The PDK used here is IHP SG13G2 with a modified .lib file: the timing, capacitance and power values were changed, while the .lef, .gds and wire RC files are unchanged. All results below are for the modified .lib, and differ from what the original PDK gives.

**config.mk**
```make
export PLATFORM = ihp-sg13g2
export DESIGN_NAME = pc_sequencer
export DESIGN_NICKNAME = d
export VERILOG_FILES = /design/src/rtl/pc_sequencer.sv
export SDC_FILE = /design/constraint.sdc
export NUM_CORES = 1
export LEC_CHECK = 0
export BUFFER_PORTS_ARGS = -buffer_cell sg13g2_buf_2
export CAP_MARGIN = 20
export CELL_PAD_IN_SITES_DETAIL_PLACEMENT = 1
export CELL_PAD_IN_SITES_GLOBAL_PLACEMENT = 2
export CORE_ASPECT_RATIO = 2
export CORE_UTILIZATION = 32
export CTS_BUF_LIST = sg13g2_buf_2 sg13g2_buf_4 sg13g2_buf_8
export DETAILED_ROUTE_END_ITERATION = 7
export LIB_FILES = /design/modified/sg13g2_stdcell_typ_1p20V_25C.lib
export PLACE_DENSITY_LB_ADDON = 0.1
export SETUP_SLACK_MARGIN = 0.15
export SYNTH_ARGS = -nofsm -noshare
export SYNTH_HDL_FRONTEND = slang
export SYNTH_SLANG_ARGS = --single-unit
```
**constraint.sdc**
```tcl
create_clock -name clk -period 2.9 [get_ports clk]
set_clock_uncertainty 0.2 [all_clocks]
set_input_delay 0.435 -clock clk [delete_from_list [all_inputs] [get_ports clk]]
set_output_delay 0.435 -clock clk [all_outputs]
set_load 0.02 [all_outputs]
```
**src/rtl/pc_sequencer.sv**
```systemverilog
// pc_sequencer: fetch-stage program counter with sequential step, absolute jump,
// PC-relative branch, stall, halt/resume and an optional return-address stack.
// Optional feature macro: PC_RAS_EN (adds the call/ret return-address stack).
//
// state  | meaning
// -------+------------------------------------------------------------
// S_BOOT | first cycle after reset release; pc = RESET_VEC, not valid
// S_RUN  | fetching; pc advances by command priority when en=1
// S_HALT | pc frozen and not valid; waits for resume with en=1
module pc_sequencer #(
    parameter int                 ADDR_W    = 11,
    parameter logic [ADDR_W-1:0]  RESET_VEC = '0,
    parameter int                 STEP      = 1,
    parameter int                 RAS_DEPTH = 4
) (
    input  logic              clk,
    input  logic              rst_n,
    input  logic              en,
    input  logic              jmp,
    input  logic [ADDR_W-1:0] jmp_addr,
    input  logic              br,
    input  logic [ADDR_W-1:0] br_off,
    input  logic              call,
    input  logic              ret,
    input  logic              halt_req,
    input  logic              resume,
    output logic [ADDR_W-1:0] pc,
    output logic              pc_valid,
    output logic              halted,
    output logic              ras_err
);

    typedef enum logic [1:0] {
        S_BOOT = 2'd0,
        S_RUN  = 2'd1,
        S_HALT = 2'd2
    } state_t;

    localparam logic [ADDR_W-1:0] STEP_V = ADDR_W'(STEP);

    state_t            state;
    logic [ADDR_W-1:0] pc_inc;
    logic [ADDR_W-1:0] pc_br;

    // Plain modular adds: truncation to ADDR_W gives wrap in both directions,
    // and adding the two's-complement offset is the same as a signed add.
    assign pc_inc = pc + STEP_V;
    assign pc_br  = pc + br_off;

`ifdef PC_RAS_EN
    localparam int                PTR_W = $clog2(RAS_DEPTH);
    localparam logic [PTR_W:0]    FULL  = (PTR_W + 1)'(RAS_DEPTH);

    logic [ADDR_W-1:0] stack [RAS_DEPTH];
    logic [PTR_W-1:0]  wr_ptr;
    logic [PTR_W-1:0]  top_ptr;
    logic [PTR_W:0]    depth;
    logic              cmd_live;
    logic              do_push;

    // Commands only take effect in RUN with en=1 and no halt request; ret
    // outranks call, so a push happens only when ret is absent.
    assign cmd_live = en && (state == S_RUN) && !halt_req;
    assign do_push  = cmd_live && !ret && call;
    assign top_ptr  = wr_ptr - 1'b1;

    // Stack storage; contents need no reset since depth tracks validity.
    // When full, wr_ptr wraps onto the oldest entry, which is overwritten.
    always_ff @(posedge clk) begin
        if (do_push) begin
            stack[wr_ptr] <= pc_inc;
        end
    end
`else
    logic unused_ras;
    assign unused_ras = ret ^ (RAS_DEPTH > 1);
`endif

    // Sequencer FSM: next pc selection, mode tracking and registered flags.
    always_ff @(posedge clk or negedge rst_n) begin
        if (!rst_n) begin
            state    <= S_BOOT;
            pc       <= RESET_VEC;
            pc_valid <= 1'b0;
            halted   <= 1'b0;
            ras_err  <= 1'b0;
`ifdef PC_RAS_EN
            wr_ptr   <= '0;
            depth    <= '0;
`endif
        end else if (!en) begin
            ras_err <= 1'b0;
        end else begin
            ras_err <= 1'b0;
            case (state)
                S_BOOT: begin
                    state    <= S_RUN;
                    pc_valid <= 1'b1;
                end
                S_RUN: begin
                    if (halt_req) begin
                        state    <= S_HALT;
                        pc_valid <= 1'b0;
                        halted   <= 1'b1;
                    end
`ifdef PC_RAS_EN
                    else if (ret) begin
                        if (depth == '0) begin
                            pc      <= pc_inc;
                            ras_err <= 1'b1;
                        end else begin
                            pc     <= stack[top_ptr];
                            wr_ptr <= top_ptr;
                            depth  <= depth - 1'b1;
                        end
                    end else if (call) begin
                        pc     <= jmp_addr;
                        wr_ptr <= wr_ptr + 1'b1;
                        if (depth == FULL) begin
                            ras_err <= 1'b1;
                        end else begin
                            depth <= depth + 1'b1;
                        end
                    end
`else
                    else if (call) begin
                        pc <= jmp_addr;
                    end
`endif
                    else if (jmp) begin
                        pc <= jmp_addr;
                    end else if (br) begin
                        pc <= pc_br;
                    end else begin
                        pc <= pc_inc;
                    end
                end
                S_HALT: begin
                    if (resume) begin
                        state    <= S_RUN;
                        pc_valid <= 1'b1;
                        halted   <= 1'b0;
                    end
                end
                default: begin
                    state    <= S_BOOT;
                    pc_valid <= 1'b0;
                    halted   <= 1'b0;
                end
            endcase
        end
    end

endmodule

```
**ihp-sg13g2_excerpts/config.mk**
```make
# From ihp-sg13g2/config.mk (excerpt)
# The design's config.mk overrides what is set with ?=.
export DONT_USE_CELLS += \
sg13g2_lgcp_1 \
sg13g2_sighold \
sg13g2_slgcp_1 \
sg13g2_dfrbp_2
export CORE_MARGIN ?= 17.5
export PLACE_DENSITY ?= 0.65
export MIN_ROUTING_LAYER    ?= Metal2
export MAX_ROUTING_LAYER    ?= Metal5
```
**ihp-sg13g2_excerpts/tech.lef**
```lef
# From ihp-sg13g2/lef/sg13g2_tech.lef (excerpt)
LAYER Metal2
  TYPE ROUTING ;
  DIRECTION VERTICAL ;
  PITCH 0.48 ;
  WIDTH 0.20 ;
END Metal2
LAYER Metal3
  TYPE ROUTING ;
  DIRECTION HORIZONTAL ;
  PITCH 0.42 ;
  WIDTH 0.20 ;
END Metal3
LAYER Metal4
  TYPE ROUTING ;
  DIRECTION VERTICAL ;
  PITCH 0.48 ;
  WIDTH 0.20 ;
END Metal4
LAYER Metal5
  TYPE ROUTING ;
  DIRECTION HORIZONTAL ;
  PITCH 0.42 ;
  WIDTH 0.20 ;
END Metal5
# From ihp-sg13g2/lef/sg13g2_stdcell.lef (excerpt)
SITE CoreSite
  CLASS CORE ;
  SIZE 0.48 BY 3.78 ;
END CoreSite
```
**ihp-sg13g2_excerpts/setRC.tcl**
```tcl
# From ihp-sg13g2/setRC.tcl (excerpt)
# Resistance in kohm and capacitance in pF, per um of wire. Final timing uses extracted values instead.
set_layer_rc -layer Metal2 -resistance 2.53519E-03 -capacitance 1.69121E-04
set_layer_rc -layer Metal3 -resistance 1.54329E-03 -capacitance 1.82832E-04
set_layer_rc -layer Metal4 -resistance 6.31424E-04 -capacitance 1.66454E-04
set_layer_rc -layer Metal5 -resistance 6.84051E-04 -capacitance 8.57431E-05
set_wire_rc -signal -resistance 2.07259E-03 -capacitance 1.73072E-04
set_wire_rc -clock -resistance 2.48603E-03 -capacitance 1.44812E-04
```
**ihp-sg13g2_excerpts/modified/cells.lib**
```liberty
/* Modified .lib (not the original IHP SG13G2 values) */
/* An excerpt, not the whole library; the values are the modified ones that the flow read. It holds,
   for a selection of cell families, the type with the most instances after synthesis (run 1). Some
   cells of the worst setup path after layout (run 1) are included. Delay tables are given for some
   arcs of that path, cut to the rows and columns near its slews and loads. Of an arc's conditions,
   only those that set its delay on the path are kept. Further tables are examples, with their first
   few index points only. Everything else is left out. */
/* /design/modified/sg13g2_stdcell_typ_1p20V_25C.lib (modified) */
library (sg13g2_stdcell_typ_1p20V_25C) {
  delay_model : table_lookup;
  capacitive_load_unit (1,pf);
  leakage_power_unit : "1pW";
  time_unit : "1ns";
  voltage_unit : "1V";
  input_threshold_pct_fall : 50;
  input_threshold_pct_rise : 50;
  nom_voltage : 1.2;
  output_threshold_pct_fall : 50;
  output_threshold_pct_rise : 50;
  slew_lower_threshold_pct_fall : 20;
  slew_lower_threshold_pct_rise : 20;
  slew_upper_threshold_pct_fall : 80;
  slew_upper_threshold_pct_rise : 80;
  power_lut_template (POWER_7x7ds1) {
    variable_1 : input_transition_time;
    variable_2 : total_output_net_capacitance;
  }
  lu_table_template (TIMING_DELAY_7x7ds1) {
    variable_1 : input_net_transition;
    variable_2 : total_output_net_capacitance;
  }
  power_lut_template (passive_POWER_7x1ds1) {
    variable_1 : input_transition_time;
  }
  cell (sg13g2_a21oi_1) {
    area : 9.072;
    cell_leakage_power : 144.241;
    pin (Y) {
      direction : "output";
      function : "!((A1*A2)+B1)";
    }
    pin (A1) {
      direction : "input";
      capacitance : 0.00370712;
    }
    pin (A2) {
      direction : "input";
      capacitance : 0.00375087;
    }
    pin (B1) {
      direction : "input";
      capacitance : 0.0035403;
    }
  }
  cell (sg13g2_a221oi_1) {
    area : 14.5152;
    pin (Y) {
      direction : "output";
      function : "!((A1*A2)+(B1*B2)+C1)";
      timing () {
        related_pin : "A2";
        timing_sense : negative_unate;
        timing_type : combinational;
        when : "(A1 * B1 * !B2 * !C1)";
        cell_rise (TIMING_DELAY_7x7ds1) {
          index_1 ("0.0186, 0.0966");
          index_2 ("0.001, 0.0234");
          values ( \
            "0.129297, 0.346924", \
            "0.162288, 0.381285" \
          );
        }
      }
    }
    pin (A1) {
      direction : "input";
      capacitance : 0.00364886;
    }
    pin (A2) {
      direction : "input";
      capacitance : 0.00369304;
    }
    pin (B1) {
      direction : "input";
      capacitance : 0.00359717;
    }
    pin (B2) {
      direction : "input";
      capacitance : 0.00371533;
    }
    pin (C1) {
      direction : "input";
      capacitance : 0.00351276;
    }
  }
  cell (sg13g2_and2_1) {
    area : 9.072;
    cell_leakage_power : 147.243;
    pin (X) {
      direction : "output";
      function : "(A*B)";
      timing () {
        related_pin : "B";
        timing_sense : positive_unate;
        timing_type : combinational;
        cell_rise (TIMING_DELAY_7x7ds1) {
          index_1 ("0.174, 0.3294, 0.6408");
          index_2 ("0.001, 0.0234");
          values ( \
            "0.159718, 0.251797", \
            "0.199243, 0.294603", \
            "0.253364, 0.358782" \
          );
        }
      }
    }
    pin (A) {
      direction : "input";
      capacitance : 0.00254256;
    }
    pin (B) {
      direction : "input";
      capacitance : 0.00253612;
    }
  }
  cell (sg13g2_buf_1) {
    area : 7.2576;
    cell_leakage_power : 115.833;
    pin (X) {
      direction : "output";
      function : "A";
      timing () {
        related_pin : "A";
        timing_sense : positive_unate;
        timing_type : combinational;
        cell_rise (TIMING_DELAY_7x7ds1) {
          index_1 ("0.0186, 0.0966");
          index_2 ("0.001, 0.0234, 0.039");
          values ( \
            "0.0447308, 0.103784, 0.143002", \
            "0.0746769, 0.134305, 0.173588" \
          );
        }
      }
    }
    pin (A) {
      direction : "input";
      capacitance : 0.00228602;
    }
  }
  cell (sg13g2_dfrbpq_1) {
    area : 48.9888;
    cell_leakage_power : 454.359;
    pin (Q) {
      direction : "output";
      function : "IQ";
      timing () {
        related_pin : "CLK";
        timing_sense : non_unate;
        timing_type : rising_edge;
        cell_rise (TIMING_DELAY_7x7ds1) {
          index_1 ("0.0186, 0.0966");
          index_2 ("0.0234, 0.039");
          values ( \
            "0.270298, 0.323144", \
            "0.316836, 0.369823" \
          );
        }
      }
    }
    pin (CLK) {
      direction : "input";
      capacitance : 0.00293586;
      internal_power () {
        rise_power (passive_POWER_7x1ds1) {
          index_1 ("0.0186, 0.0966");
          values ( \
            "0.0106049, 0.0102341" \
          );
        }
      }
    }
    pin (D) {
      direction : "input";
      capacitance : 0.0015048;
    }
    pin (RESET_B) {
      direction : "input";
      capacitance : 0.00539186;
    }
    ff (IQ,IQN) {
      clear : "RESET_B'";
      clocked_on : "CLK";
      next_state : "D";
    }
  }
  cell (sg13g2_inv_1) {
    area : 5.4432;
    cell_leakage_power : 49.1425;
    pin (Y) {
      direction : "output";
      function : "!(A)";
      timing () {
        related_pin : "A";
        timing_sense : negative_unate;
        timing_type : combinational;
        cell_rise (TIMING_DELAY_7x7ds1) {
          index_1 ("0.0186, 0.0966");
          index_2 ("0.001, 0.0234, 0.039");
          values ( \
            "0.0226212, 0.0933866, 0.140951", \
            "0.0438167, 0.140117, 0.189576" \
          );
        }
      }
    }
    pin (A) {
      direction : "input";
      capacitance : 0.00301082;
    }
  }
  cell (sg13g2_mux2_1) {
    area : 18.144;
    cell_leakage_power : 285.753;
    pin (X) {
      direction : "output";
      function : "(!S*A0)+(S*A1)";
      timing () {
        related_pin : "S";
        timing_sense : negative_unate;
        timing_type : combinational;
        when : "(A0 * !A1)";
        cell_fall (TIMING_DELAY_7x7ds1) {
          index_1 ("0.0966, 0.174, 0.3294, 0.6408");
          index_2 ("0.001, 0.0234, 0.039");
          values ( \
            "0.132434, 0.183258, 0.211169", \
            "0.148815, 0.199548, 0.227574", \
            "0.172312, 0.223118, 0.251067", \
            "0.206681, 0.257505, 0.285528" \
          );
        }
      }
    }
    pin (A0) {
      direction : "input";
      capacitance : 0.00350349;
    }
    pin (A1) {
      direction : "input";
      capacitance : 0.00363461;
    }
    pin (S) {
      direction : "input";
      capacitance : 0.00636339;
    }
  }
  cell (sg13g2_nand3_1) {
    area : 9.072;
    cell_leakage_power : 99.3907;
    pin (Y) {
      direction : "output";
      function : "!(A*B*C)";
      timing () {
        related_pin : "A";
        timing_sense : negative_unate;
        timing_type : combinational;
        cell_rise (TIMING_DELAY_7x7ds1) {
          index_1 ("0.0186, 0.0966, 0.174");
          index_2 ("0.001, 0.0234");
          values ( \
            "0.0243377, 0.0849178", \
            "0.0468295, 0.12575", \
            "0.0579904, 0.158197" \
          );
        }
      }
    }
    pin (A) {
      direction : "input";
      capacitance : 0.00391649;
    }
    pin (B) {
      direction : "input";
      capacitance : 0.00409291;
    }
    pin (C) {
      direction : "input";
      capacitance : 0.00405167;
    }
  }
  cell (sg13g2_nor2_1) {
    area : 7.2576;
    cell_leakage_power : 97.0205;
    pin (Y) {
      direction : "output";
      function : "!(A+B)";
      timing () {
        related_pin : "B";
        timing_sense : negative_unate;
        timing_type : combinational;
        cell_rise (TIMING_DELAY_7x7ds1) {
          index_1 ("0.0186, 0.0966, 0.174");
          index_2 ("0.001, 0.0234, 0.039");
          values ( \
            "0.0393425, 0.186351, 0.286354", \
            "0.0647333, 0.225539, 0.325653", \
            "0.0784484, 0.262458, 0.364001" \
          );
        }
      }
      internal_power () {
        related_pin : "B";
        rise_power (POWER_7x7ds1) {
          index_1 ("0.0186, 0.0966");
          index_2 ("0.001, 0.0234, 0.039");
          values ( \
            "0.00341378, 0.00405229, 0.00405612", \
            "0.00328629, 0.00366519, 0.00371947" \
          );
        }
      }
    }
    pin (A) {
      direction : "input";
      capacitance : 0.00370963;
    }
    pin (B) {
      direction : "input";
      capacitance : 0.00356125;
    }
  }
  cell (sg13g2_o21ai_1) {
    area : 9.072;
    cell_leakage_power : 139.304;
    pin (Y) {
      direction : "output";
      function : "!((A1+A2)*B1)";
      timing () {
        related_pin : "A2";
        timing_sense : negative_unate;
        timing_type : combinational;
        cell_fall (TIMING_DELAY_7x7ds1) {
          index_1 ("0.0966, 0.174, 0.3294");
          index_2 ("0.001, 0.0234");
          values ( \
            "0.058186, 0.156929", \
            "0.0700023, 0.183816", \
            "0.0839807, 0.227114" \
          );
        }
      }
      internal_power () {
        related_pin : "B1";
        rise_power (POWER_7x7ds1) {
          index_1 ("0.0186, 0.0966");
          index_2 ("0.001, 0.0234");
          values ( \
            "0.00191602, 0.00249704", \
            "0.0017425, 0.00223001" \
          );
        }
      }
    }
    pin (A1) {
      direction : "input";
      capacitance : 0.003911;
    }
    pin (A2) {
      direction : "input";
      capacitance : 0.0038751;
    }
    pin (B1) {
      direction : "input";
      capacitance : 0.00372317;
    }
  }
  cell (sg13g2_or2_1) {
    area : 9.072;
    cell_leakage_power : 147.066;
    pin (X) {
      direction : "output";
      function : "(A+B)";
      timing () {
        related_pin : "A";
        timing_sense : positive_unate;
        timing_type : combinational;
        cell_rise (TIMING_DELAY_7x7ds1) {
          index_1 ("0.0186, 0.0966, 0.174");
          index_2 ("0.001, 0.0234");
          values ( \
            "0.076095, 0.16516", \
            "0.126266, 0.216038", \
            "0.158621, 0.249566" \
          );
        }
      }
    }
    pin (A) {
      direction : "input";
      capacitance : 0.00241938;
    }
    pin (B) {
      direction : "input";
      capacitance : 0.00225118;
    }
  }
  cell (sg13g2_tielo) {
    area : 7.2576;
    cell_leakage_power : 73.467;
    pin (L_LO) {
      direction : "output";
      function : "0";
    }
  }
  cell (sg13g2_xor2_1) {
    area : 14.5152;
    cell_leakage_power : 162.639;
    pin (X) {
      direction : "output";
      function : "(A^B)";
      timing () {
        related_pin : "A";
        timing_sense : non_unate;
        timing_type : combinational;
        cell_rise (TIMING_DELAY_7x7ds1) {
          index_1 ("0.0186, 0.0966");
          index_2 ("0.001, 0.0234");
          values ( \
            "0.0575517, 0.186854", \
            "0.0855928, 0.219292" \
          );
        }
      }
    }
    pin (A) {
      direction : "input";
      capacitance : 0.00557291;
    }
    pin (B) {
      direction : "input";
      capacitance : 0.00498154;
    }
  }
}
```
The following results are with the modified .lib, not the original.
**Word level (Yosys, flattened, before mapping)**

Cells that the tools add are included.
W data, S select, Z words.

- Bitwise operators: 2
- Mux-type cells: 12
- Reduce and logical (&&, ||, !) cells: 4
- Equality and inequality tests: 4
- Add/sub/neg operators: 2

Operators by type and width:

| operator | number |
|---|---|
| $mux W11 | 3 |
| $add A11 B1 Y11 const B | 1 |
| $add A11 B11 Y11 | 1 |
| $pmux W1 S3 | 2 |
| $pmux W2 S3 | 1 |
| $reduce_and A3 Y1 | 2 |
| $mux W1 | 4 |
| $mux W2 | 2 |
| $ne A2 B2 Y1 const B | 2 |
| $reduce_and A4 Y1 | 1 |
| $eq A2 B1 Y1 const B | 1 |
| $eq A2 B2 Y1 const B | 1 |
| $logic_not A2 Y1 | 1 |
| $not A1 Y1 | 2 |

- Register bits after elaboration: 15
- Word-level logic and storage cells: 28
- Bits of input ports: 31
- Output and inout port bits: 14

**Longest topological paths before layout**

Gate-level depths: netlist (run 1).

- Word-level depth: 4
- Gate-level depth with buffers: 12
- Depth with buffers taken out: 10

**Least setup slack after synthesis (run 1)**

Ideal clock, no wire load.

- Path kind: input -> register
- From: input br
- To: register pc[9]
- Arrival time: 2218 ps
- Required time: 2554 ps
- Buffers on the path: 1
- Stages: 11
- Slack: 336 ps
- Cell sequence: buf_8 > and2_2 > a221oi_1 > nor2_1 > a221oi_1 > nor2_1 > a221oi_1 > o21ai_1 > nand3b_1 > a221oi_1 > mux2_1

- Word-level cells in the longest chain between the ends: 3

RTL lines:

| element | line | source |
|---|---|---|
| from (decl) | 21 | `input logic br,` |
| $mux W11 | 132 | `end else if (br) begin` |
| $mux W11 | 130 | `else if (jmp) begin` |
| $mux W11 | 126 | `else if (call) begin` |
| to (signal assigned) | 127 | `pc <= jmp_addr;` |
| to (signal assigned) | 131 | `pc <= jmp_addr;` |
| to (signal assigned) | 133 | `pc <= pc_br;` |
| to (decl) | 27 | `output logic [ADDR_W-1:0] pc,` |

Every way passes these cells.
A chain may end at the register's enable or synchronous reset.

**Worst setup path after layout (run 1)**

- From: register pc[0]
- To: register pc[9]

- Word-level cells in the longest chain between the ends: 4

RTL lines:

| element | line |
|---|---|
| $add A11 B1 Y11 / $add A11 B11 Y11 (equally long branches) | 47, 48 |
| $mux W11 * | 132 |
| $mux W11 * | 130 |
| $mux W11 * | 126 |

Every way passes the cells marked *; elsewhere a longest branch is shown, timed or not.

**Use of the excerpt's cells after synthesis (run 1)**

Cells by type:

| cell type | number | total area (um2) |
|---|---|---|
| o21ai_1 | 38 | 344.7 |
| nor2_1 | 32 | 232.2 |
| nand3_1 | 18 | 163.3 |
| dfrbpq_1 | 14 | 685.8 |
| a21oi_1 | 14 | 127.0 |
| buf_1 | 14 | 101.6 |
| inv_1 | 14 | 76.2 |
| a221oi_1 | 11 | 159.7 |
| and2_1 | 9 | 81.6 |
| or2_1 | 5 | 45.4 |
| mux2_1 | 4 | 72.6 |
| xor2_1 | 4 | 58.1 |
| tielo | 1 | 7.3 |
| other types (14) | 64 | 656.5 |
| all cells | 242 | 2812.0 |

**Slew, load and delay along the final worst setup path (run 1)**

With extracted wires. A load is pins plus wire; the timer also models wire resistance, so a delay can differ from the table's value at that load.

- Path kind: register -> register
- Launch clock arrival: 0.1567 ns

Arc by arc:

| cell type | timing arc | edges | wire delay to the input (ns) | input transition (ns) | output load (pF) | arc delay (ns) | arrival at the output (ns) |
|---|---|---|---|---|---|---|---|
| dfrbpq_1 | CLK to Q | rise to rise | 0.0000 | 0.0472 | 0.0374 | 0.3345 | 0.4912 |
| and2_1 | B to X | rise to rise | 0.0005 | 0.1910 | 0.0144 | 0.2191 | 0.7107 |
| a22oi_1 | B2 to Y | rise to fall | 0.0001 | 0.0927 | 0.0224 | 0.1781 | 0.8889 |
| a21o_1 | A1 to X | fall to fall | 0.0002 | 0.1673 | 0.0044 | 0.1639 | 1.0530 |
| a221oi_1 | A2 to Y | fall to rise | 0.0000 | 0.0353 | 0.0158 | 0.2805 | 1.3335 |
| a21o_1 | B1 to X | rise to rise | 0.0004 | 0.2775 | 0.0222 | 0.2148 | 1.5487 |
| a21oi_1 | A2 to Y | rise to fall | 0.0003 | 0.1108 | 0.0193 | 0.1766 | 1.7256 |
| nor2_1 | B to Y | fall to rise | 0.0002 | 0.1569 | 0.0122 | 0.1649 | 1.8907 |
| o21ai_1 | A2 to Y | rise to fall | 0.0002 | 0.1485 | 0.0050 | 0.0854 | 1.9762 |
| a221oi_1 | A1 to Y | fall to rise | 0.0000 | 0.0533 | 0.0149 | 0.2667 | 2.2430 |
| mux2_1 | S to X | rise to fall | 0.0004 | 0.2663 | 0.0023 | 0.1657 | 2.4090 |

- Arrival time: 2.4090 ns
- Required time: 2.7214 ns
- Slack: 0.3123 ns

The following results are with the modified .lib, not the original.
==> impl_metrics.csv, run 1 <==
group,metric,value,unit
power_and_ir_drop,worst_ir_drop_vdd,5.08,mV
logic_synthesis,syn_area_per_cell,11.6,µm²
global_route,globalRouteTotalUtil,6.30,%
run_status,outcome,"finished, final reports clean",
clock_network,cts_sinks,14,
clock_network,cts_buffers,3,
logic_synthesis,seq_area_frac_synth,24.4,%
global_route,grt_start_max_net_pins,9,
worst_setup_path,cp_max_fo,8,
worst_setup_path,startpoint_type,"flop",
clock_network,cts_max_path_buffers,2,
global_route,antenna_found_initial,0,
power_and_ir_drop,switching_share,43.0,%
finish,antenna_cells,0,
power_and_ir_drop,p_leak,376,nW
die,initial_utilization,33.3,%
die,dieArea,17000,µm²
finish,finalNetCount,326,
worst_hold_path,min_path_cells,2,
power_and_ir_drop,seqPwrFrac,35.3,%
finish,fill_cells,687,
place,gp_congestion,0.510,
global_route,grt_pass1_wl,12100,µm
logic_synthesis,synth_mux_area_share,2.58,%
power_and_ir_drop,comb_power_share,58.5,%
die,rows,34,
clock_network,cts_resized,0,
logic_synthesis,synth_area,2810,µm²
clock_network,clkLatencyLatePin,160,ps
worst_setup_path,required,2720,ps
place,portBuffers,42,
timing,whs,164,ps
logic_synthesis,ys_top_cells_by_area,"dfrbpq_1 (24%), o21ai_1 (12%), nor2_1 (8.3%)",
clock_network,clk_pin_slew_worst_paths,50,ps
routing,drt.antenna.violating_nets,0,
finish,drive_gt1_share,16.0,%
routing,drtIter0Drc,103,
timing,tightest_slew,485,ps
timing,setup_viol,0,
routing,wl_per_cell,25.6,µm
logic_synthesis,synth_xor_area_share,2.58,%
power_and_ir_drop,power_density,382,nW/µm²
worst_setup_path,cp-end-kind,"flop",
run,maxCapViolCount,0,
routing,vias_per_cell,6.21,
worst_setup_path,rr_worst_depth,10,
timing,final.period_utilization,89.2,%
global_route,overflow,0,
logic_synthesis,ys_seq_elements,14,
routing,wl,7490,µm
die,die_y,168,µm
clock_network,postCtsSetupRepairBufs,0,
timing,fin_crit,2590,ps
routing,route.detailed.drc,0,
worst_hold_path,hold_path.class,"reg2reg",
timing,setup_tns,0,ps
timing,rsz0062_at_grt,"false",
routing,drt-pass1-iter-count,4,
power_and_ir_drop,p_clk_share,6.2,%
logic_synthesis,synth_top_area_share,24.4,%
worst_setup_path,worstPathArrival,2410,ps
die,taps,0,
clock_network,h-tree-depth,1,
logic_synthesis,synth_nets,273,
timing,drv_fanout,0,
timing,finalHoldViolCount,0,
clock_network,root_buffer,"buf_4",
place,place_inst,290,
worst_setup_path,crit_type,"reg2reg",
power_and_ir_drop,finalPower,1.25,mW
logic_synthesis,synth_comb_area_leader,"simple AND/OR/NAND/NOR gates",
logic_synthesis,synth_cells,242,
die,ios,45,
clock_network,cts_tree,"built",
place,dpl.hpwl,6290,µm
logic_synthesis,synth.largest_area_cell,"dfrbpq_1",
global_route,first_global_vias,1833,
finish,fin_cells,293,
die,fp.coreArea,8450,µm²
routing,via_count,1820,
power_and_ir_drop,switching_power,0.537,mW
timing,fmax,0.386,GHz
die,die_w,101,µm
logic_synthesis,synthSimpleGateAreaFrac,33.9,%
logic_synthesis,netlist-cell-type-count,27,
logic_synthesis,yosysWarnings,1,
power_and_ir_drop,p_int,0.711,mW
finish,syn_to_final_growth,16.1,%
timing,finalMaxSlewViolations,0,
clock_network,ctsHoldBuffers,0,
timing,relSlewSlack,80.7,%
logic_synthesis,synth_compound_area_share,29.1,%
[power by group through the flow]
stage / clock [mW] / combinational (mW) / sequential (mW)
after floorplan: 0 / 0.505 / 0.454
after CTS: 0.0791 / 0.738 / 0.443
after detailed placement: 0 / 0.736 / 0.445
after global routing: 0.0864 / 0.806 / 0.456
final: 0.0770 / 0.731 / 0.440
after global placement: 0 / 0.730 / 0.446
[placed cells by master, fill, tap and decap left out, types with 3 or more instances in the layout]
master / n
a221oi_1: 11
a21oi_1: 14
buf_4: 3
dfrbpq_1: 14
nor2_1: 32
and2_1: 9
nand4_1: 5
and3_1: 3
nor2b_1: 3
nand3_1: 18
o21ai_1: 38
or2_1: 5
inv_1: 14
xor2_1: 4
buf_2: 42
nand3b_1: 4
mux2_1: 4
a22oi_1: 9
nand2b_1: 5
a21o_1: 7
nor3_1: 5
nand2_1: 18
buf_1: 21
[area by class of cell]
type                       count  area, µm²  area share, %
clock buffer                   3       43.5           1.33
inverter                      14       76.2           2.33
multi-input combinational    198       1920           58.8
sequential                    14        686           21.0
tie                            1       7.26          0.222
timing repair buffer          63        533           16.3
[sequential cells by signal, indices dropped and copies added, names as in the netlist]
signal and flops:
state 2, pc 11, halted 1
[stage by stage]
step | cell area [µm²] | util [%] | setup WS, ps
finish | 3260 | 38.6 | 312
floorplan | 2810 | - | 336
global route | 3260 | 38.6 | 154
detailed placement | 3220 | 38.1 | 128
global placement | 3220 | 38.1 | 140
CTS | 3260 | 38.6 | 302
[critical path: stages (launching register included)]
cell	delay, ps
dfrbpq_1	330
and2_1	220
a22oi_1	180
a21o_1	160
a221oi_1	280
a21o_1	210
a21oi_1	180
nor2_1	160
o21ai_1	90
a221oi_1	270
mux2_1	170
[cell usage after synthesis, drive strengths merged]
library cell	count
a21o	7
a21oi	14
a221oi	11
a22oi	9
and2	10
and3	3
buf	15
dfrbpq	14
inv	14
mux2	4
nand2	18
nand2b	6
nand3	18
nand3b	4
nand4	5
nor2	32
nor2b	3
nor3	5
o21ai	38
or2	5
or4	1
tielo	1
xnor2	1
xor2	4
[metal layers]
metal	up-vias	wire length, µm	GRT usage (%)
Metal2	834	4650	19.2
Metal3	10	2760	7.65
Metal1	976	-	-
Metal5	-	0	0
Metal4	0	87	0
[kinds of logic (layout without fill, tap and decap cells)]
family / Yosys count / count (layout)
compound gates: 79 / 79
xor+xnor: 5 / 5
buf+inv: 29 / 80
flops: 14 / 14
mux: 4 / 4
other cells: 1 / 1
simple gates: 110 / 110
[worst paths after layout]
path	slack, ps	start	endpoint
min in group asynchronous	350	rst_n	pc[3]
hold reg to reg	160	halted	halted
max in group asynchronous	1890	rst_n	pc[8]
setup / recovery	310	pc[0]	pc[9]
hold / removal	160	halted	halted
setup reg to reg	310	pc[0]	pc[9]
Note: power is estimated with default switching activity, not from simulation.
==> run 2: changes to the inputs <==
--- a/config.mk
+++ b/config.mk
@@ -5,12 +5,12 @@
 export SDC_FILE = /design/constraint.sdc
 export NUM_CORES = 1
 export LEC_CHECK = 0
+export ABC_AREA = 1
 export BUFFER_PORTS_ARGS = -buffer_cell sg13g2_buf_2
 export CAP_MARGIN = 20
 export CELL_PAD_IN_SITES_DETAIL_PLACEMENT = 1
 export CELL_PAD_IN_SITES_GLOBAL_PLACEMENT = 2
-export CORE_ASPECT_RATIO = 2
-export CORE_UTILIZATION = 32
+export CORE_UTILIZATION = 30
 export CTS_BUF_LIST = sg13g2_buf_2 sg13g2_buf_4 sg13g2_buf_8
 export DETAILED_ROUTE_END_ITERATION = 7
 export LIB_FILES = /design/modified/sg13g2_stdcell_typ_1p20V_25C.lib
The following results are with the modified .lib, not the original.
==> run 2 against run 1 <==
  * Sequential cell count did not move
  * Sequential share of layout area increased by 8.1 points
  * Routed wire length decreased by 39%
  * Critical endpoint is now pc[10]
  * Largest cell class unchanged
==> impl_metrics.csv, run 2 <==
group,metric,value,unit
run_status,outcome,"finished, final reports clean",
global_route,globalRouteTotalUtil,4.86,%
timing,fin_ws,730,ps
routing,wl_metal2,2670,µm
global_route,grt_pass1_wl,7590,µm
power_and_ir_drop,p_leak,297,nW
run,maxCapViolCount,0,
clock_network,ctsHoldBuffers,0,
finish,layout_commonest_cell,"buf_2",
routing,drt-pass1-iter-count,4,
logic_synthesis,yosysWarnings,1,
timing,rsz0062_at_grt,"false",
finish,multi_input_area,1070,µm²
timing,whs,153,ps
finish,drive_gt1_share,27.9,%
power_and_ir_drop,worst_ir_drop_vdd,1.68,mV
place,gp_congestion,0.487,
clock_network,root_buffer,"buf_4",
routing,wl,4600,µm
routing,drt.antenna.violating_nets,0,
timing,tightest_slew,401,ps
power_and_ir_drop,power_density,403,nW/µm²
die,initial_utilization,30.8,%
place,portBuffers,42,
finish,final_core_util,36.8,%
worst_hold_path,hold_start,"state[0]",
timing,finalHoldViolCount,0,
logic_synthesis,yosysMostFrequentCell,"nand2_1",
worst_setup_path,slowest_delay,180,ps
worst_setup_path,crit_type,"in2reg",
routing,wl_metal3,1920,µm
routing,drtIter0Drc,39,
worst_setup_path,cp_common_cell,"nand2_2",
worst_setup_path,reg2reg_from,"pc[2]",
logic_synthesis,netlist-cell-type-count,23,
timing,setup_viol,0,
logic_synthesis,synth.largest_area_cell,"dfrbpq_1",
worst_setup_path,crit_family,"simple AND/OR/NAND/NOR gates",
timing,final.period_utilization,74.8,%
worst_setup_path,crit_buf_inv,2,
logic_synthesis,synth_common_cells,"nand2_1 (24), inv_1 (21), o21ai_1 (18)",
die,taps,0,
finish,seq_area,686,µm²
logic_synthesis,syn_area_per_cell,12.7,µm²
timing,drv_fanout,0,
timing,relSlewSlack,84.0,%
routing,wl_per_cell,22.9,µm
worst_hold_path,min_path_cells,1,
worst_setup_path,crit_slowest_cell,"nor2b_1",
worst_setup_path,rr_worst_depth,17,
logic_synthesis,seq_area_frac_synth,34.7,%
finish,largest-register,"pc",
logic_synthesis,synth_cells,155,
routing,via_count,1092,
clock_network,cts_buffers,3,
worst_setup_path,cp_max_fo,8,
routing,vias_per_cell,5.43,
worst_hold_path,hold_path.class,"reg2reg",
clock_network,postCtsSetupRepairBufs,0,
worst_setup_path,r2r-end,"pc[10]",
finish,syn_to_final_growth,19.4,%
clock_network,cts_resized,0,
finish,largest_reg_flops,11,
die,die_y,116,µm
routing,route.detailed.drc,0,
timing,fin_crit,2170,ps
global_route,antenna_found_initial,0,
clock_network,clk_pin_slew_worst_paths,40,ps
logic_synthesis,synth_nets,186,
worst_setup_path,cp-end-kind,"flop",
worst_setup_path,r2r_slack,990,ps
worst_setup_path,startpoint_type,"primary input",
logic_synthesis,ys_seq_elements,14,
clock_network,cts_sinks,14,
clock_network,cts_tree,"built",
worst_setup_path,required,2720,ps
die,ios,45,
die,die_w,116,µm
finish,antenna_cells,0,
global_route,overflow,0,
place,dpl.hpwl,3870,µm
global_route,first_global_vias,1198,
timing,fmax,0.461,GHz
die,rows,21,
finish,fill_cells,513,
timing,finalMaxSlewViolations,0,
worst_hold_path,min_to,"state[0]",
finish,reg_top3,"pc: 11 flops, state: 2 flops, halted: 1 flops",
finish,finalNetCount,234,
logic_synthesis,ys_top_cells_by_area,"dfrbpq_1 (35%), nand2_1 (8.8%), o21ai_1 (8.3%)",
clock_network,h-tree-depth,1,
global_route,grt_start_max_net_pins,9,
logic_synthesis,synth_area,1970,µm²
worst_setup_path,worstPathCellList,"buf_2, buf_1, nand3_1, nor2b_1, nand2_2, nand2_2, nand2_2, nand3_1, nand3_1, nand2_2, nand2_2, nand2_2, nand3_1, nand2_2, nand2_2, nand2_1, nand3_1, nand2_1, nand2_1",
finish,layout_common_cells,"buf_2 (42), nand2_1 (24), inv_1 (21), o21ai_1 (18), nand3_1 (16)",
place,placement.setup.worst_slack,536,ps
clock_network,clkLatencyLatePin,160,ps
logic_synthesis,synth_top_area_share,34.7,%
logic_synthesis,synthFlopType,"dfrbpq_1",
worst_setup_path,worstPathArrival,1990,ps
clock_network,cts_max_path_buffers,2,
timing,setup_tns,0,ps
die,dieArea,13500,µm²
routing,metal4_length,12,µm
die,fp.coreArea,6400,µm²
routing,top_layer,"Metal4",
[run 2: worst register-to-register path, stage by stage, from the launching register on]
cell	delay (ps)
dfrbpq_1	250
nand3_1	90
nor2b_1	180
nand2_2	90
nand2_2	50
nand2_2	70
nand3_1	70
nand3_1	140
nand2_2	70
nand2_2	80
nand2_2	50
nand3_1	120
nand2_2	70
nand2_2	40
nand2_1	30
nand3_1	70
nand2_1	50
nand2_1	50
[run 2: cells by family (layout without fill, tap and decap cells)]
group / count (synthesis) / after routing / synth area share, %
buffers and inverters: 27 / 73 / 10.5
other: 1 / 1 / 0.368
XOR/XNOR: 7 / 7 / 5.15
AND/OR/NAND/NOR: 64 / 64 / 28.3
flip-flops: 14 / 14 / 34.7
AO/OA/AOI/OAI: 42 / 42 / 20.9
[run 2: worst max-delay path by stage]
stage                     startpoint      to  slack [ps]  cells after the start
after floorplan                   br  pc[10]         940                     18
after global placement            br  pc[10]         580                     19
after detailed placement          br  pc[10]         540                     19
after CTS                         br  pc[10]         710                     19
after global routing              br  pc[10]         530                     19
final                             br  pc[10]         730                     19
[run 2: where the power goes]
part	total [mW]	internal [mW]	switching, mW
clock	0.0780	0.0356	0.0421
sequential	0.422	0.367	0.0548
combinational	0.451	0.203	0.248
[run 2: through the flow]
| step | cell area (µm²) | power, mW | cells |
|---|---|---|---|
| after detailed placement | 2310 | 0.884 | 198 |
| final | 2360 | 0.951 | 201 |
| after floorplan | 1970 | 0.754 | 155 |
| after global placement | 2310 | 0.870 | 198 |
| after global routing | 2360 | 1.02 | 201 |
| after CTS | 2360 | 0.963 | 201 |
[run 2: area by class of cell]
class	instances	share of cell area, %
Clock buffer	3	1.85
Sequential cell	14	29.1
Timing Repair Buffer	49	18.3
Inverter	21	4.85
Tie cell	1	0.308
Multi-Input combinational cell	113	45.6
[run 2: per-layer routing]
metal / up-vias / GRT usage, %
Metal5: - / 0
Metal4: 0 / 0
Metal3: 4 / 7.20
Metal2: 481 / 13.0
Metal1: 607 / -
==> run 3: changes to the inputs <==
--- a/config.mk
+++ b/config.mk
@@ -10,7 +10,7 @@
 export CAP_MARGIN = 20
 export CELL_PAD_IN_SITES_DETAIL_PLACEMENT = 1
 export CELL_PAD_IN_SITES_GLOBAL_PLACEMENT = 2
-export CORE_UTILIZATION = 30
+export CORE_UTILIZATION = 27
 export CTS_BUF_LIST = sg13g2_buf_2 sg13g2_buf_4 sg13g2_buf_8
 export DETAILED_ROUTE_END_ITERATION = 7
 export LIB_FILES = /design/modified/sg13g2_stdcell_typ_1p20V_25C.lib
==> constraint.sdc (replaced) <==
create_clock -name clk -period 1.8 [get_ports clk]
set_clock_uncertainty 0.2 [all_clocks]
set_input_delay 0.27 -clock clk [delete_from_list [all_inputs] [get_ports clk]]
set_output_delay 0.27 -clock clk [all_outputs]
set_load 0.02 [all_outputs]
The following results are with the modified .lib, not the original.
==> run 3 against run 2 <==
  * The run now ends with negative setup slack unresolved
  * Critical path depth fell by 1
  * Final cell count up 31%
  * Hold slack worse by 6.1 ps
  * Sequential share of layout area decreased by 5.0 points
  * Combinational power up 120%
  * First-iteration DRC count grew 28%
  * Sequential power increased by 61%
  * Largest power group unchanged
  * Highest routed layer unchanged
==> impl_metrics.csv, run 3 (synthesized netlist as in run 2, its figures left out) <==
group,metric,value,unit
timing,rsz0062_at_grt,"true",
routing,drtIter0Drc,50,
timing,finalHoldViolCount,0,
place,place_inst,228,
timing,setup_tns,-17.9,ps
routing,drt-pass1-iter-count,4,
place,dpl.hpwl,4330,µm
global_route,first_global_vias,1402,
finish,multi_input_area,1100,µm²
die,fp.coreArea,7070,µm²
global_route,overflow,0,
run_status,outcome,"finished, violations left",
global_route,antenna_found_initial,0,
routing,drt.antenna.violating_nets,0,
timing,relSlewSlack,92.0,%
die,ios,45,
worst_setup_path,rr_worst_depth,18,
die,dieArea,14500,µm²
clock_network,cts_tree,"built",
worst_setup_path,crit_type,"reg2reg",
finish,layout_common_cells,"buf_1 (59), buf_2 (52), nand2_1 (22), inv_1 (20), o21ai_1 (18)",
clock_network,cts_buffers,3,
finish,layout_commonest_cell,"buf_1",
power_and_ir_drop,finalPower,1.80,mW
timing,tightest_slew,200,ps
run,maxCapViolCount,0,
place,portBuffers,42,
power_and_ir_drop,p_leak,302,nW
worst_setup_path,crit_slowest_cell,"dfrbpq_2",
finish,drive_gt1_share,29.2,%
die,taps,0,
worst_setup_path,crit_family,"buffers and inverters",
routing,route.detailed.drc,0,
power_and_ir_drop,p_clk_share,6.9,%
timing,fin_ws,-17.9,ps
finish,finalNetCount,297,
worst_setup_path,cp_max_fo,3,
worst_setup_path,startpoint_type,"flop",
timing,setup_viol,1,
worst_setup_path,worstPathCellList,"nand3_1, nor2b_2, nand2_2, buf_2, buf_2, buf_2, buf_2, buf_2, buf_2, buf_2, buf_1, buf_2, buf_1, buf_1, buf_1, buf_2, nand3_1, a22oi_1",
finish,seq_area,691,µm²
clock_network,clkLatencyLatePin,160,ps
clock_network,clk_pin_slew_worst_paths,50,ps
worst_setup_path,crit_buf_inv,13,
clock_network,ctsHoldBuffers,0,
global_route,globalRouteTotalUtil,5.43,%
worst_setup_path,slowest_delay,240,ps
finish,antenna_cells,0,
routing,vias_per_cell,5.06,
clock_network,h-tree-depth,1,
power_and_ir_drop,switching_power,0.658,mW
worst_setup_path,cp-end-kind,"flop",
finish,fin_cells,264,
finish,fill_cells,575,
finish,largest_reg_flops,11,
finish,syn_to_final_growth,45.6,%
power_and_ir_drop,p_int,1.14,mW
die,rows,22,
place,placement.setup.worst_slack,-203,ps
place,gp_congestion,0.500,
worst_setup_path,worstPathArrival,1610,ps
finish,largest-register,"pc",
power_and_ir_drop,worst_ir_drop_vdd,5.15,mV
worst_hold_path,hold_path.class,"in2reg",
global_route,grt_pass1_wl,8870,µm
clock_network,cts_sinks,14,
finish,reg_top3,"pc: 11 flops, state: 2 flops, halted: 1 flops",
global_route,grt_start_max_net_pins,9,
worst_setup_path,crit_cells,18,
routing,via_count,1335,
power_and_ir_drop,power_density,627,nW/µm²
run_status,violations,"negative setup slack",
clock_network,cts_max_path_buffers,2,
die,die_y,121,µm
clock_network,root_buffer,"buf_4",
die,die_w,121,µm
timing,fin_crit,1820,ps
die,initial_utilization,27.9,%
timing,finalMaxSlewViolations,0,
power_and_ir_drop,switching_share,36.5,%
timing,fmax,0.550,GHz
worst_hold_path,min_path_cells,3,
routing,wl,5700,µm
power_and_ir_drop,comb_power_share,55.3,%
power_and_ir_drop,seqPwrFrac,37.7,%
timing,drv_fanout,0,
worst_setup_path,cp_common_cell,"buf_2",
timing,final.period_utilization,101,%
worst_setup_path,required,1590,ps
routing,wl_per_cell,21.6,µm
[run 3: layout make-up]
class                           count  share of cell area [%]
Multi-Input combinational cell    113                    38.3
Tie cell                            1                   0.253
Sequential cell                    14                    24.1
Clock buffer                        3                    1.52
Timing Repair Buffer              112                    31.8
Inverter                           21                    4.04
[run 3: path summary, 6_finish.rpt]
path	to	slack, ps	start
worst min register to register	halted	160	halted
worst max-delay path	pc[2]	-20	pc[2]
min in group asynchronous	state[0]	180	rst_n
worst min-delay path	pc[8]	150	jmp_addr[8]
max in group asynchronous	pc[4]	950	rst_n
worst max register to register	pc[2]	-20	pc[2]
[run 3: stage by stage]
stage	hold slack, ps	util, %	area (µm²)
global route	138	40.7	2870
floorplan	168	-	1980
finish	147	40.7	2870
global placement	131	35.9	2530
CTS	140	39.9	2820
detailed placement	140	35.9	2530
[run 3: power groups by stage]
stage | clock (mW) | sequential, mW | combinational, mW
6_report | 0.125 | 0.680 | 0.997
3_5_place_dp | 0 | 0.679 | 0.831
3_3_place_gp | 0 | 0.675 | 0.810
5_1_grt | 0.143 | 0.697 | 1.11
4_1_cts | 0.132 | 0.679 | 0.946
2_1_floorplan | 0 | 0.743 | 0.475
[run 3: worst reg2reg max path, stage by stage, from the launching register on]
cell	delay [ps]
dfrbpq_2	240
nand3_1	110
nor2b_2	130
nand2_2	40
buf_2	70
buf_2	60
buf_2	50
buf_2	50
buf_2	50
buf_2	50
buf_2	50
buf_1	50
buf_2	60
buf_1	50
buf_1	50
buf_1	60
buf_2	60
nand3_1	80
a22oi_1	110
[run 3: timing repair]
action                                  CTS  global route
setup buffers                            30             3
pin swaps                                 7             6
endpoints found under the setup margin    4             7
resized for setup                         8            13
[run 3: layer usage]
metal	routed length, µm	up-vias	track usage, %
Metal1	-	738	-
Metal2	3330	583	14.7
Metal3	2310	14	7.85
Metal4	64	0	0
Metal5	0	-	0
